--- src/rtl/display_pkg.sv ---
// Shared constants, FSM encoding and decimal-point helper for the
// binary-to-BCD converter that feeds the 4-digit seven-segment driver.
package display_pkg;

    localparam int BCD_DIGITS = 4;
    localparam int BIN_W      = 14;
    localparam int CNT_W      = 4;

    localparam logic [BIN_W-1:0] MAX_VAL  = 14'd9999;
    localparam logic [CNT_W-1:0] CNT_LAST = 4'd13;   // counter value on the 14th shift
    localparam logic [3:0]       DP_OFF   = 4'b1111;

    typedef enum logic [1:0] {
        ST_IDLE = 2'd0,
        ST_CONV = 2'd1,
        ST_DONE = 2'd2
    } state_t;

    // Active-low one-hot point enable for the selected digit, or all off.
    function automatic logic [3:0] dp_decode(input logic [1:0] sel, input logic en);
        logic [3:0] onehot;
        onehot = 4'b0001 << sel;
        return en ? ~onehot : DP_OFF;
    endfunction

endpackage

--- src/rtl/dabble_adjust.sv ---
// One double-dabble correction step: a BCD nibble of 5 or more gets +3 so
// that the following left shift carries correctly into the next digit.
module dabble_adjust (
    input  logic [3:0] nib_in,
    output logic [3:0] nib_out
);

    // 4-bit add with no carry out; inputs never exceed 9 so nothing is lost.
    always_comb begin
        nib_out = (nib_in >= 4'd5) ? (nib_in + 4'd3) : nib_in;
    end

endmodule

--- src/rtl/bcd_convert_x_4.sv ---
// Sequential binary-to-BCD converter: accepts a 14-bit value over
// valid/ready, clamps it to 9999, runs one double-dabble shift per clock
// and commits four BCD digits plus decimal-point enables in one edge.
module bcd_convert_x_4
    import display_pkg::*;
(
    input  logic             clk,
    input  logic             rst_n,
    input  logic [BIN_W-1:0] bin_in,
    input  logic [1:0]       dp_sel,
    input  logic             dp_en,
    input  logic             bin_valid,
    output logic             bin_ready,
    output logic [15:0]      bcd_out,
    output logic [3:0]       decimal_points,
    output logic             overflow,
    output logic             bcd_valid
);

    state_t           state_q, state_d;
    logic [BIN_W-1:0] bin_q, bin_d;
    logic [15:0]      scratch_q, scratch_d;
    logic [CNT_W-1:0] cnt_q, cnt_d;
    logic [1:0]       dp_sel_q, dp_sel_d;
    logic             dp_en_q, dp_en_d;
    logic             clamp_q, clamp_d;
    logic [15:0]      bcd_out_q, bcd_out_d;
    logic [3:0]       dp_out_q, dp_out_d;
    logic             overflow_q, overflow_d;
    logic             bcd_valid_q, bcd_valid_d;

    logic [15:0]      scratch_adj;

    // Per-digit add-3 correction applied before every shift.
    generate
        for (genvar gi = 0; gi < BCD_DIGITS; gi++) begin : g_adj
            dabble_adjust u_adj (
                .nib_in  (scratch_q[gi*4 +: 4]),
                .nib_out (scratch_adj[gi*4 +: 4])
            );
        end
    endgenerate

    // Next-state and datapath: capture on accept, shift in CONV, commit in DONE.
    always_comb begin
        state_d     = state_q;
        bin_d       = bin_q;
        scratch_d   = scratch_q;
        cnt_d       = cnt_q;
        dp_sel_d    = dp_sel_q;
        dp_en_d     = dp_en_q;
        clamp_d     = clamp_q;
        bcd_out_d   = bcd_out_q;
        dp_out_d    = dp_out_q;
        overflow_d  = overflow_q;
        bcd_valid_d = 1'b0;

        case (state_q)
            ST_IDLE: begin
                if (bin_valid) begin
                    clamp_d   = (bin_in > MAX_VAL);
                    bin_d     = (bin_in > MAX_VAL) ? MAX_VAL : bin_in;
                    dp_sel_d  = dp_sel;
                    dp_en_d   = dp_en;
                    scratch_d = 16'h0000;
                    cnt_d     = '0;
                    state_d   = ST_CONV;
                end
            end
            ST_CONV: begin
                {scratch_d, bin_d} = {scratch_adj, bin_q} << 1;
                cnt_d = cnt_q + 4'd1;
                if (cnt_q == CNT_LAST) begin
                    state_d = ST_DONE;
                end
            end
            ST_DONE: begin
                bcd_out_d   = scratch_q;
                dp_out_d    = dp_decode(dp_sel_q, dp_en_q);
                overflow_d  = clamp_q;
                bcd_valid_d = 1'b1;
                state_d     = ST_IDLE;
            end
            default: begin
                state_d = ST_IDLE;
            end
        endcase
    end

    // State and output registers; reset aborts any conversion in flight.
    always_ff @(posedge clk or negedge rst_n) begin
        if (!rst_n) begin
            state_q     <= ST_IDLE;
            bin_q       <= '0;
            scratch_q   <= 16'h0000;
            cnt_q       <= '0;
            dp_sel_q    <= 2'd0;
            dp_en_q     <= 1'b0;
            clamp_q     <= 1'b0;
            bcd_out_q   <= 16'h0000;
            dp_out_q    <= DP_OFF;
            overflow_q  <= 1'b0;
            bcd_valid_q <= 1'b0;
        end else begin
            state_q     <= state_d;
            bin_q       <= bin_d;
            scratch_q   <= scratch_d;
            cnt_q       <= cnt_d;
            dp_sel_q    <= dp_sel_d;
            dp_en_q     <= dp_en_d;
            clamp_q     <= clamp_d;
            bcd_out_q   <= bcd_out_d;
            dp_out_q    <= dp_out_d;
            overflow_q  <= overflow_d;
            bcd_valid_q <= bcd_valid_d;
        end
    end

    assign bin_ready      = (state_q == ST_IDLE);
    assign bcd_out        = bcd_out_q;
    assign decimal_points = dp_out_q;
    assign overflow       = overflow_q;
    assign bcd_valid      = bcd_valid_q;

endmodule

--- config.mk ---
export PLATFORM = ihp-sg13g2
export DESIGN_NAME = bcd_convert_x_4
export DESIGN_NICKNAME = d
export VERILOG_FILES = /design/src/rtl/display_pkg.sv /design/src/rtl/dabble_adjust.sv /design/src/rtl/bcd_convert_x_4.sv
export SDC_FILE = /design/constraint.sdc
export NUM_CORES = 1
export LEC_CHECK = 0
export BUFFER_PORTS_ARGS = -buffer_cell sg13g2_buf_2
export CAP_MARGIN = 25
export CORE_MARGIN = 22
export CORE_UTILIZATION = 40
export DETAILED_ROUTE_END_ITERATION = 16
export PLACE_DENSITY_LB_ADDON = 0.2
export SYNTH_ARGS = -nofsm -noshare
export SYNTH_HDL_FRONTEND = slang
export SYNTH_HIERARCHICAL = 1
export SYNTH_SLANG_ARGS = --single-unit
--- constraint.sdc ---
create_clock -name clk -period 1.95 [get_ports clk]
set_input_delay 0 -clock clk [delete_from_list [all_inputs] [get_ports clk]]
set_output_delay 0 -clock clk [all_outputs]
set_load 0.01 [all_outputs]
==> results.md, run 1 <==
* Max-Cap Viols at 0
* Vias at 2,432
* Yosys Warn Count at 7
* Syn avg cell area at 18.1 um^2
* Synth Net Count at 333
* Post-Place Worst Slack at 0.706 ns
* GRT Residual Overflow at 0
* DRC Markers at 0
* Worst Path Required at 2.16 ns
* CP Max Fanout at 8
* Final slew viol count at 0
* Switching share of power at 0.252
* Clk sinks at 62
* Die area at 26,600 um^2
* Clk_skew at 0.00748 ns
* Number of global-route vias before repair at 2,465
* Arrival @ worst endpoint at 1.73 ns
* GPL Wtd Cong at 0.508
* Mapped cell area at 5680 um^2
* Setup ws final at 0.430 ns
* Post-DR vias/cell at 5.95
* Failing checks: max-fanout violations
* Max-fanout violation count at 1
* Slowest cell on the critical path: dlygate4sd3_1
* Clk root buf: buf_4
* Seq pwr share at 0.545
* Critical Path Start Type: flop
* # Post-CTS Setup Buffers at 0
* Outcome: complete, but fails checks
* Drt wl/cell at 24.4 um
* Peak Freq at 658 MHz
* Worst rel slew slack at 0.868
* Total Routing Usage GR at 0.0542
* Die Span Y at 163 um
* Worst-Margin Slew at 0.331 ns
* Starting DRT DRC Count at 156
* Total CTS buffers at 17
* Final Hold Vio Count at 0
* Fin Setup TNS at 0 ns
* Largest net degree at the start of global routing at 17
* Unrepaired setup endpoints after global routing: no
* Worst path max stage delay at 0.40 ns
* Reg clk slew, reported paths at 0.03 ns
* Antenna violations before repair at 0
* Clk Latency, worst-skew pair at 0.33 ns
* Share of layout cells above drive strength 1 at 0.183
* DR pass1 iterations at 4
* Gate power share at 0.270
* Post-detail-place hpwl at 7420 um
* DRT antenna net count at 0
* CP Cell Sequence: buf_1, buf_1, nor4_1, nand2_1, dlygate4sd3_1, nand2_1
* First-pass GRT wire length at 16,200 um
* Leak pwr at 0.490 uW
* Tapcells at 0
* Hold Slack at 0.0389 ns
* VDD IR max at 0.00805 V
* DRT Wirelength at 9960 um
* Tightest Hold Check Type: input pin to flop
* Row count at 31
* Die W at 163 um
* Cell Int Power at 3870 uW
* # diodes at 0
* Clock power frac at 0.186
* Crit share post-route at 0.779
* Final setup viols at 0
* Power density over cell area at 760 nW/um^2
* Cts repair resizes at 0
* Final Net Count at 429
* Core Region at 13,900 um^2
* CTS tree: done
* CTS Buffer Depth at 2
* Total power at 5170 uW
* Num ports at 43
* H-tree level count at 4
* Synth-to-layout area growth at 19.8%
* Cell count after synthesis at 313
* Crit. End Element: flop
* Buffers added on ports at 42
* Starting Density at 0.407
* Final worst path period need at 1.52 ns
* Net Sw Power at 1300 uW
* Setup CP Type: flop to flop
## per-stage QoR
stage | util | instances | instance area, um^2
final | 0.488 | 409 | 6800
after global routing | 0.488 | 409 | 6800
after CTS | 0.488 | 409 | 6800
after detailed placement | 0.434 | 369 | 6060
after global placement | 0.434 | 369 | 6060
after floorplan | - | 313 | 5680
## routing by layer
layer   global-route usage  up-vias  wire, um
Metal1                   -     1338         -
Metal2               0.142     1054      5460
Metal3              0.0820       40      4290
Metal4                   0        0       210
Metal5                   0        -         0
## layout make-up
class	count	area, um^2
Fill cell	800	7150
Sequential cell	62	3040
Multi-Input combinational cell	194	2190
Timing Repair Buffer	92	938
Clock buffer	17	392
Inverter	42	232
Clock inverter	2	10.9
## final timing paths
| kind | slack (ns) | endpoint | cells after the start | startpoint |
|---|---|---|---|---|
| worst max-delay path | 0.43 | bin_q[11] | 6 | state_q[1] |
| worst min-delay path | 0.04 | bin_q[4] | 4 | bin_valid |
| worst max register to register | 0.43 | bin_q[11] | 6 | state_q[1] |
| worst min register to register | 0.31 | decimal_points[2] | 2 | decimal_points[2] |
| max in group asynchronous | 1.03 | scratch_q[2] | 5 | rst_n |
| min in group asynchronous | 0.27 | scratch_q[10] | 2 | rst_n |
## worst max-delay path, delay by kind of cell, from the launching register on
| family | cells | cell delay, ns |
|---|---|---|
| buffers and inverters | 3 | 0.71 |
| and+or+nand+nor | 3 | 0.48 |
| DFF | 1 | 0.20 |
## registers in the layout (all words and copies together) (netlist names)
name,count
bcd_out,16
state_q,2
bcd_valid,1
bin_q,14
dp_sel_q,2
decimal_points,4
clamp_q,1
dp_en_q,1
scratch_q,16
cnt_q,4
overflow,1
## what timing repair did
action                                 4_1_cts  5_1_grt
endpoints found under the hold margin       19        0
hold buffers                                21        0
setup endpoints to repair                    0        0
## power groups by stage
| stage | combinational (uW) | clock, uW | sequential (uW) |
|---|---|---|---|
| after floorplan | 1070 | 0 | 2750 |
| after global placement | 1350 | 0 | 2830 |
| after detailed placement | 1370 | 0 | 2840 |
| after CTS | 1410 | 986 | 2830 |
| after global routing | 1560 | 1040 | 2880 |
| final | 1390 | 960 | 2820 |
## placed cells by master, fill, tap and decap left out, drive strengths merged, types with 4 or more instances in the layout
master / count
o21ai: 28
mux2: 31
a21o: 15
nor2b: 10
inv: 44
and2: 7
nand2: 9
nand2b: 6
buf: 88
or2: 6
dlygate4sd3: 21
nor2: 19
a22oi: 45
xnor2: 4
a21oi: 5
dfrbpq: 62
Power figures use the tool's default switching activity.
==> run 2, diff against run 1 <==
==> constraint.sdc (replaced) <==
create_clock -name clk -period 1.4 [get_ports clk]
set_input_delay 0 -clock clk [delete_from_list [all_inputs] [get_ports clk]]
set_output_delay 0 -clock clk [all_outputs]
set_load 0.01 [all_outputs]
==> run 2 against run 1 <==
The run still ends with max-fanout violations unresolved. Die area is the same. Critical path depth shrank 1. Setup slack lost 0.27 ns. Hold slack gained 0.20 ns. Core utilization grew 0.66 points. Non-clock buffer count grew 5. Clock power grew 41%. Count of clock-buffer cells in the layout is the same. Combinational power grew 40%. Sequential power grew 39%. Total power grew 39%. Critical endpoint is now bin_q[12]. Largest cell class unchanged. Highest routed layer unchanged.
==> results.md, run 2 (synthesized netlist as in run 1, its figures left out) <==
* Most frequent cells in the layout: dfrbpq_1, buf_2, a22oi_1, inv_1, o21ai_1
* Power density over cell area at 1050 nW/um^2 (+38%)
* Starting DRT DRC Count at 121 (-22%)
* GR Util Metal3 at 0.0843 (+0.00225)
* Final Hold Vio Count at 0 (unchanged)
* Reg-to-reg slack, setup at 0.16 ns (-0.27 ns)
* FF-to-FF End: bin_q[12]
* Die area at 26,600 um^2 (unchanged)
* Total Routing Usage GR at 0.0515 (-0.00267)
* H-tree level count at 4 (unchanged)
* Metal4 Usage GRT at 0 (unchanged)
* Failing checks: max-fanout violations
* # diodes at 0 (unchanged)
* Hold EP: dp_en_q
* Tightest Hold Check Type: input pin to flop
* Vias at 2,445 (+0.53%)
* DR pass1 iterations at 4 (unchanged)
* Num ports at 43 (unchanged)
* Clk Latency, worst-skew pair at 0.33 ns (about the same)
* Final worst path period need at 1.24 ns (-0.277 ns)
* DRT antenna net count at 0 (unchanged)
* First-pass GRT wire length at 15,700 um (-3.1%)
* Unrepaired setup endpoints after global routing: no
* Starting Density at 0.407 (unchanged)
* Clk_skew at 0.00360 ns (-0.00388 ns)
* Crit share post-route at 0.888 (+0.108)
* GRT Residual Overflow at 0 (unchanged)
* Tapcells at 0 (unchanged)
* Clk root buf: buf_4
* Setup CP Type: flop to flop
* Post-Place Worst Slack at 0.270 ns (-0.435 ns)
* Number of global-route vias before repair at 2,583 (+4.8%)
* Crit. End Element: flop
* Max-fanout violation count at 1 (unchanged)
* Final slew viol count at 0 (unchanged)
* RR Startpoint: state_q[1]
* # Post-CTS Setup Buffers at 0 (unchanged)
* Die W at 163 um (unchanged)
* GRT Max-Usage Layer: Metal2
* CTS Buffer Depth at 2 (unchanged)
* Row count at 31 (unchanged)
* VDD IR max at 0.00838 V (+4.1%)
* Post-DR vias/cell at 5.91 (-0.68%)
* Die Span Y at 163 um (unchanged)
* Final Core Density at 0.494 (+0.00663)
* Antenna violations before repair at 0 (unchanged)
* Reg2Reg Depth at 5 (-1)
* DRC Markers at 0 (unchanged)
* Total power at 7210 uW (+39%)
* Clk sinks at 62 (unchanged)
* Buffers added on ports at 42 (unchanged)
* Arrival @ worst endpoint at 1.45 ns (-0.28 ns)
* Hold Path Cell Cnt at 3 (-1)
* Metal2 Track Usage GR at 0.127 (-0.0152)
* Total CTS buffers at 17 (unchanged)
* Reg clk slew, reported paths at 0.03 ns (about the same)
* Final Net Count at 434 (+1.2%)
* Core Region at 13,900 um^2 (unchanged)
* Leak pwr at 0.485 uW (-0.88%)
* Share of layout cells above drive strength 1 at 0.193 (+0.00986)
* DRT Wirelength at 9620 um (-3.4%)
* Outcome: complete, but fails checks
* Commonest non-fill, non-tap cell in the layout: dfrbpq_1
* Worst-Margin Slew at 0.252 ns (-0.0796 ns)
* Max-Cap Viols at 0 (unchanged)
* Worst hold path startpoint: dp_en
* Fin Setup TNS at 0 ns (unchanged)
* Worst Path Required at 1.61 ns (-0.55 ns)
* CP Max Fanout at 8 (unchanged)
* CTS tree: done
* Critical Path Start Type: flop
* Peak Freq at 805 MHz (+22%)
* Worst rel slew slack at 0.900 (+0.0317)
* Final setup viols at 0 (unchanged)
* Synth-to-layout area growth at 21.5%
* Post-detail-place hpwl at 6960 um (-6.2%)
* Drt wl/cell at 23.2 um (-4.6%)
* Largest net degree at the start of global routing at 17 (unchanged)
* GPL Wtd Cong at 0.511 (+0.63%)
* Setup ws final at 0.157 ns (-0.273 ns)
-- run 2: worst max-delay path by stage --
stage	start	end	slack, ns	depth (start not counted)
after floorplan	state_q[0]	clamp_q	0.53	6
after global placement	state_q[0]	scratch_q[1]	0.32	7
after detailed placement	state_q[0]	scratch_q[3]	0.27	7
after CTS	state_q[1]	bin_q[12]	0.05	5
after global routing	state_q[1]	bin_q[12]	0.09	5
final	state_q[1]	bin_q[12]	0.16	5
-- run 2: final cells by class --
| type | count | area [um^2] |
|---|---|---|
| Timing Repair Buffer | 97 | 1020 |
| Inverter | 42 | 232 |
| Sequential cell | 62 | 3040 |
| Fill cell | 803 | 7050 |
| Multi-Input combinational cell | 194 | 2200 |
| Clock buffer | 17 | 392 |
| Clock inverter | 2 | 10.9 |
-- run 2: critical path, cell delays in order (launching register included) --
cell	delay, ns
dfrbpq_1	0.22
buf_1	0.18
nor4_2	0.22
nand2_1	0.08
dlygate4sd3_1	0.38
nand2_1	0.03
-- run 2: power breakdown --
part / switching [uW] / internal [uW]
registers: 445 / 3460
logic: 878 / 1070
clock network: 490 / 862
-- run 2: metal layers --
metal	share of wire	wire, um
Metal2	0.54	5230
Metal3	0.45	4350
Metal4	0.0046	44
Metal5	0	0
-- run 2: what timing repair did --
| item | CTS | global route |
|---|---|---|
| hold buffers | 22 | 0 |
| endpoints found under the hold margin | 20 | 0 |
| setup endpoints to repair | 0 | 2 |
| resized for setup | 0 | 1 |
-- run 2: per-stage QoR --
step                      hold slack, ns  cells  cell area [um^2]
after CTS                          0.213    414              6890
final                              0.236    414              6900
after global routing               0.216    414              6900
after detailed placement           0.175    373              6120
after global placement             0.175    373              6120
after floorplan                   0.0935    313              5680
==> run 3, diff against run 2 <==
--- a/config.mk
+++ b/config.mk
@@ -5,6 +5,7 @@
 export SDC_FILE = /design/constraint.sdc
 export NUM_CORES = 1
 export LEC_CHECK = 0
+export ABC_AREA = 1
 export BUFFER_PORTS_ARGS = -buffer_cell sg13g2_buf_2
 export CAP_MARGIN = 25
 export CORE_MARGIN = 22
==> run 3 against run 2 <==
The run still ends with max-fanout violations unresolved. Clock power hardly changed. Die area is 2.4% lower. Core utilization increased by 1.4 points. Sequential power decreased by 3%. First-iteration DRC count is 49% lower. Non-clock buffer count increased by 5. Count of clock-buffer cells in the layout did not move. Global-route usage grew 0.066 points. Flip-flop and latch count stayed put. Critical endpoint unchanged. Critical path type unchanged. Wire length down 3.3%. Setup slack got worse by 0.0075 ns.
==> results.md, run 3 <==
* Row count at 30 (-3.2%)
* DRC Markers at 0 (unchanged)
* Clk sinks at 62 (unchanged)
* Die Span Y at 161 um (-1.2%)
* Synth-to-layout area growth at 22.5%
* Post-detail-place hpwl at 6870 um (-1.3%)
* Starting DRT DRC Count at 62 (-49%)
* Mapped cell area at 5490 um^2 (-3.3%)
* Tightest Hold Check Type: input pin to flop
* Clk Latency, worst-skew pair at 0.33 ns (about the same)
* Worst Path Required at 1.62 ns (about the same)
* H-tree level count at 4 (unchanged)
* Commonest non-fill, non-tap cell in the layout: nand2_1
* Yosys Warn Count at 7 (unchanged)
* Antenna violations before repair at 0 (unchanged)
* Peak Freq at 800 MHz (-0.60%)
* Total power at 7020 uW (-2.7%)
* Tapcells at 0 (unchanged)
* Starting Density at 0.415 (+0.00809)
* CTS Buffer Depth at 2 (unchanged)
* Final setup viols at 0 (unchanged)
* Final Net Count at 466 (+7.4%)
* Switching share of power at 0.260 (+0.00836)
* Post-DR vias/cell at 5.33 (-9.7%)
* CTS tree: done
* Power density over cell area at 1040 nW/um^2 (-0.18%)
* Total CTS buffers at 17 (unchanged)
* Reg clk slew, reported paths at 0.03 ns (about the same)
* Net Sw Power at 1820 uW (+0.57%)
* Fillers at 789 (-1.7%)
* Die W at 161 um (-1.2%)
* Crit share post-route at 0.893 (+0.00538)
* FF+latch area at 3040 um^2 (unchanged)
* Synth Net Count at 360 (+8.1%)
* # diodes at 0 (unchanged)
* DRT antenna net count at 0 (unchanged)
* Cell count after synthesis at 340 (+8.6%)
* Crit. End Element: flop
* VDD IR max at 0.0250 V (+200%)
* Final worst path period need at 1.25 ns (+0.00753 ns)
* Drt wl/cell at 20.8 um (-10%)
* First-pass GRT wire length at 15,300 um (-2.8%)
* Gate power share at 0.266 (-0.004)
* Footprint of the multi-input gates at 1950 um^2 (-12%)
* Share of layout cells above drive strength 1 at 0.211 (+0.0175)
* Number of global-route vias before repair at 2,470 (-4.4%)
* Seq pwr share at 0.541 (about the same)
* DRT Wirelength at 9300 um (-3.3%)
* # Post-CTS Setup Buffers at 0 (unchanged)
* Worst rel slew slack at 0.895 (-0.00425)
* GPL Wtd Cong at 0.513 (+0.43%)
* Failing checks: max-fanout violations
* Worst-Margin Slew at 0.262 ns (+0.0107 ns)
* Setup CP Type: flop to flop
* Arrival @ worst endpoint at 1.47 ns (+0.02 ns)
* Buffers added on ports at 42 (unchanged)
* Fin Setup TNS at 0 ns (unchanged)
* Vias at 2,378 (-2.7%)
* Cts repair resizes at 0 (unchanged)
* Largest net degree at the start of global routing at 17 (unchanged)
* Total Routing Usage GR at 0.0522 (+0.000660)
* Most frequent cells in the layout: nand2_1, dfrbpq_1, buf_2, a21oi_1, inv_1
* Clock power frac at 0.193 (+0.005)
* Critical Path Start Type: flop
* Clk_skew at 0.00372 ns (+0.000122 ns)
* Syn avg cell area at 16.1 um^2 (-11%)
* Num ports at 43 (unchanged)
* Unrepaired setup endpoints after global routing: no
* Clk root buf: buf_4
* Final slew viol count at 0 (unchanged)
* Outcome: complete, but fails checks
* CP Max Fanout at 8 (unchanged)
* Max-fanout violation count at 1 (unchanged)
* Die area at 26,000 um^2 (-2.4%)
* DR pass1 iterations at 4 (unchanged)
* Core Region at 13,200 um^2 (-5.2%)
* Max-Cap Viols at 0 (unchanged)
* Leak pwr at 0.444 uW (-8.4%)
* Final Hold Vio Count at 0 (unchanged)
* GRT Residual Overflow at 0 (unchanged)
* Cell Int Power at 5190 uW (-3.8%)
## run 3: stage by stage
stage / hold WS [ns] / std cells / setup slack [ns] / area (um^2) / util
final: 0.210 / 446 / 0.150 / 6720 / 0.508
after global routing: 0.205 / 446 / 0.0860 / 6720 / 0.508
after CTS: 0.207 / 446 / 0.148 / 6720 / 0.508
after detailed placement: 0.170 / 401 / 0.350 / 5900 / 0.446
after global placement: 0.169 / 401 / 0.381 / 5900 / 0.446
after floorplan: 0.0970 / 340 / 0.573 / 5490 / -
## run 3: worst paths after layout
check | startpoint | end | slack (ns) | cells after the start
worst max-delay path | state_q[0] | bin_q[12] | 0.15 | 6
worst min-delay path | dp_sel[1] | dp_sel_q[1] | 0.21 | 4
worst max register to register | state_q[0] | bin_q[12] | 0.15 | 6
worst min register to register | decimal_points[3] | decimal_points[3] | 0.29 | 2
max in group asynchronous | rst_n | bcd_out[5] | 0.63 | 4
min in group asynchronous | rst_n | bin_q[10] | 0.27 | 2
## run 3: critical path, cell delays in order, from the launching register on
cell and delay [ns]:
dfrbpq_1 0.23, o21ai_1 0.14, inv_4 0.06, buf_1 0.17
nand3_1 0.09, dlygate4sd3_1 0.40, nand2_1 0.04
## run 3: area by class of cell
type                            count  share of cell area
Clock buffer                       17              0.0583
Clock inverter                      2             0.00162
Inverter                           43              0.0405
Multi-Input combinational cell    220               0.289
Sequential cell                    62               0.452
Timing Repair Buffer              102               0.159
## run 3: layer usage
metal   vias up  wire length (um)  global-route usage
Metal2     1020              5220               0.135
Metal4        0                94                   0
Metal1     1346                 -                   -
Metal3       12              3980              0.0804
Metal5        -                 0                   0
## run 3: what timing repair did
action	in CTS	in global routing
setup endpoints to repair	0	0
hold buffers	26	0
hold endpoints to repair	20	0
## run 3: power by group through the flow
stage	registers [uW]	clock network, uW	logic, uW
after floorplan	3800	0	1350
after global placement	3820	0	1790
after detailed placement	3820	0	1830
after CTS	3810	1380	1910
after global routing	3860	1460	2140
final	3790	1360	1870
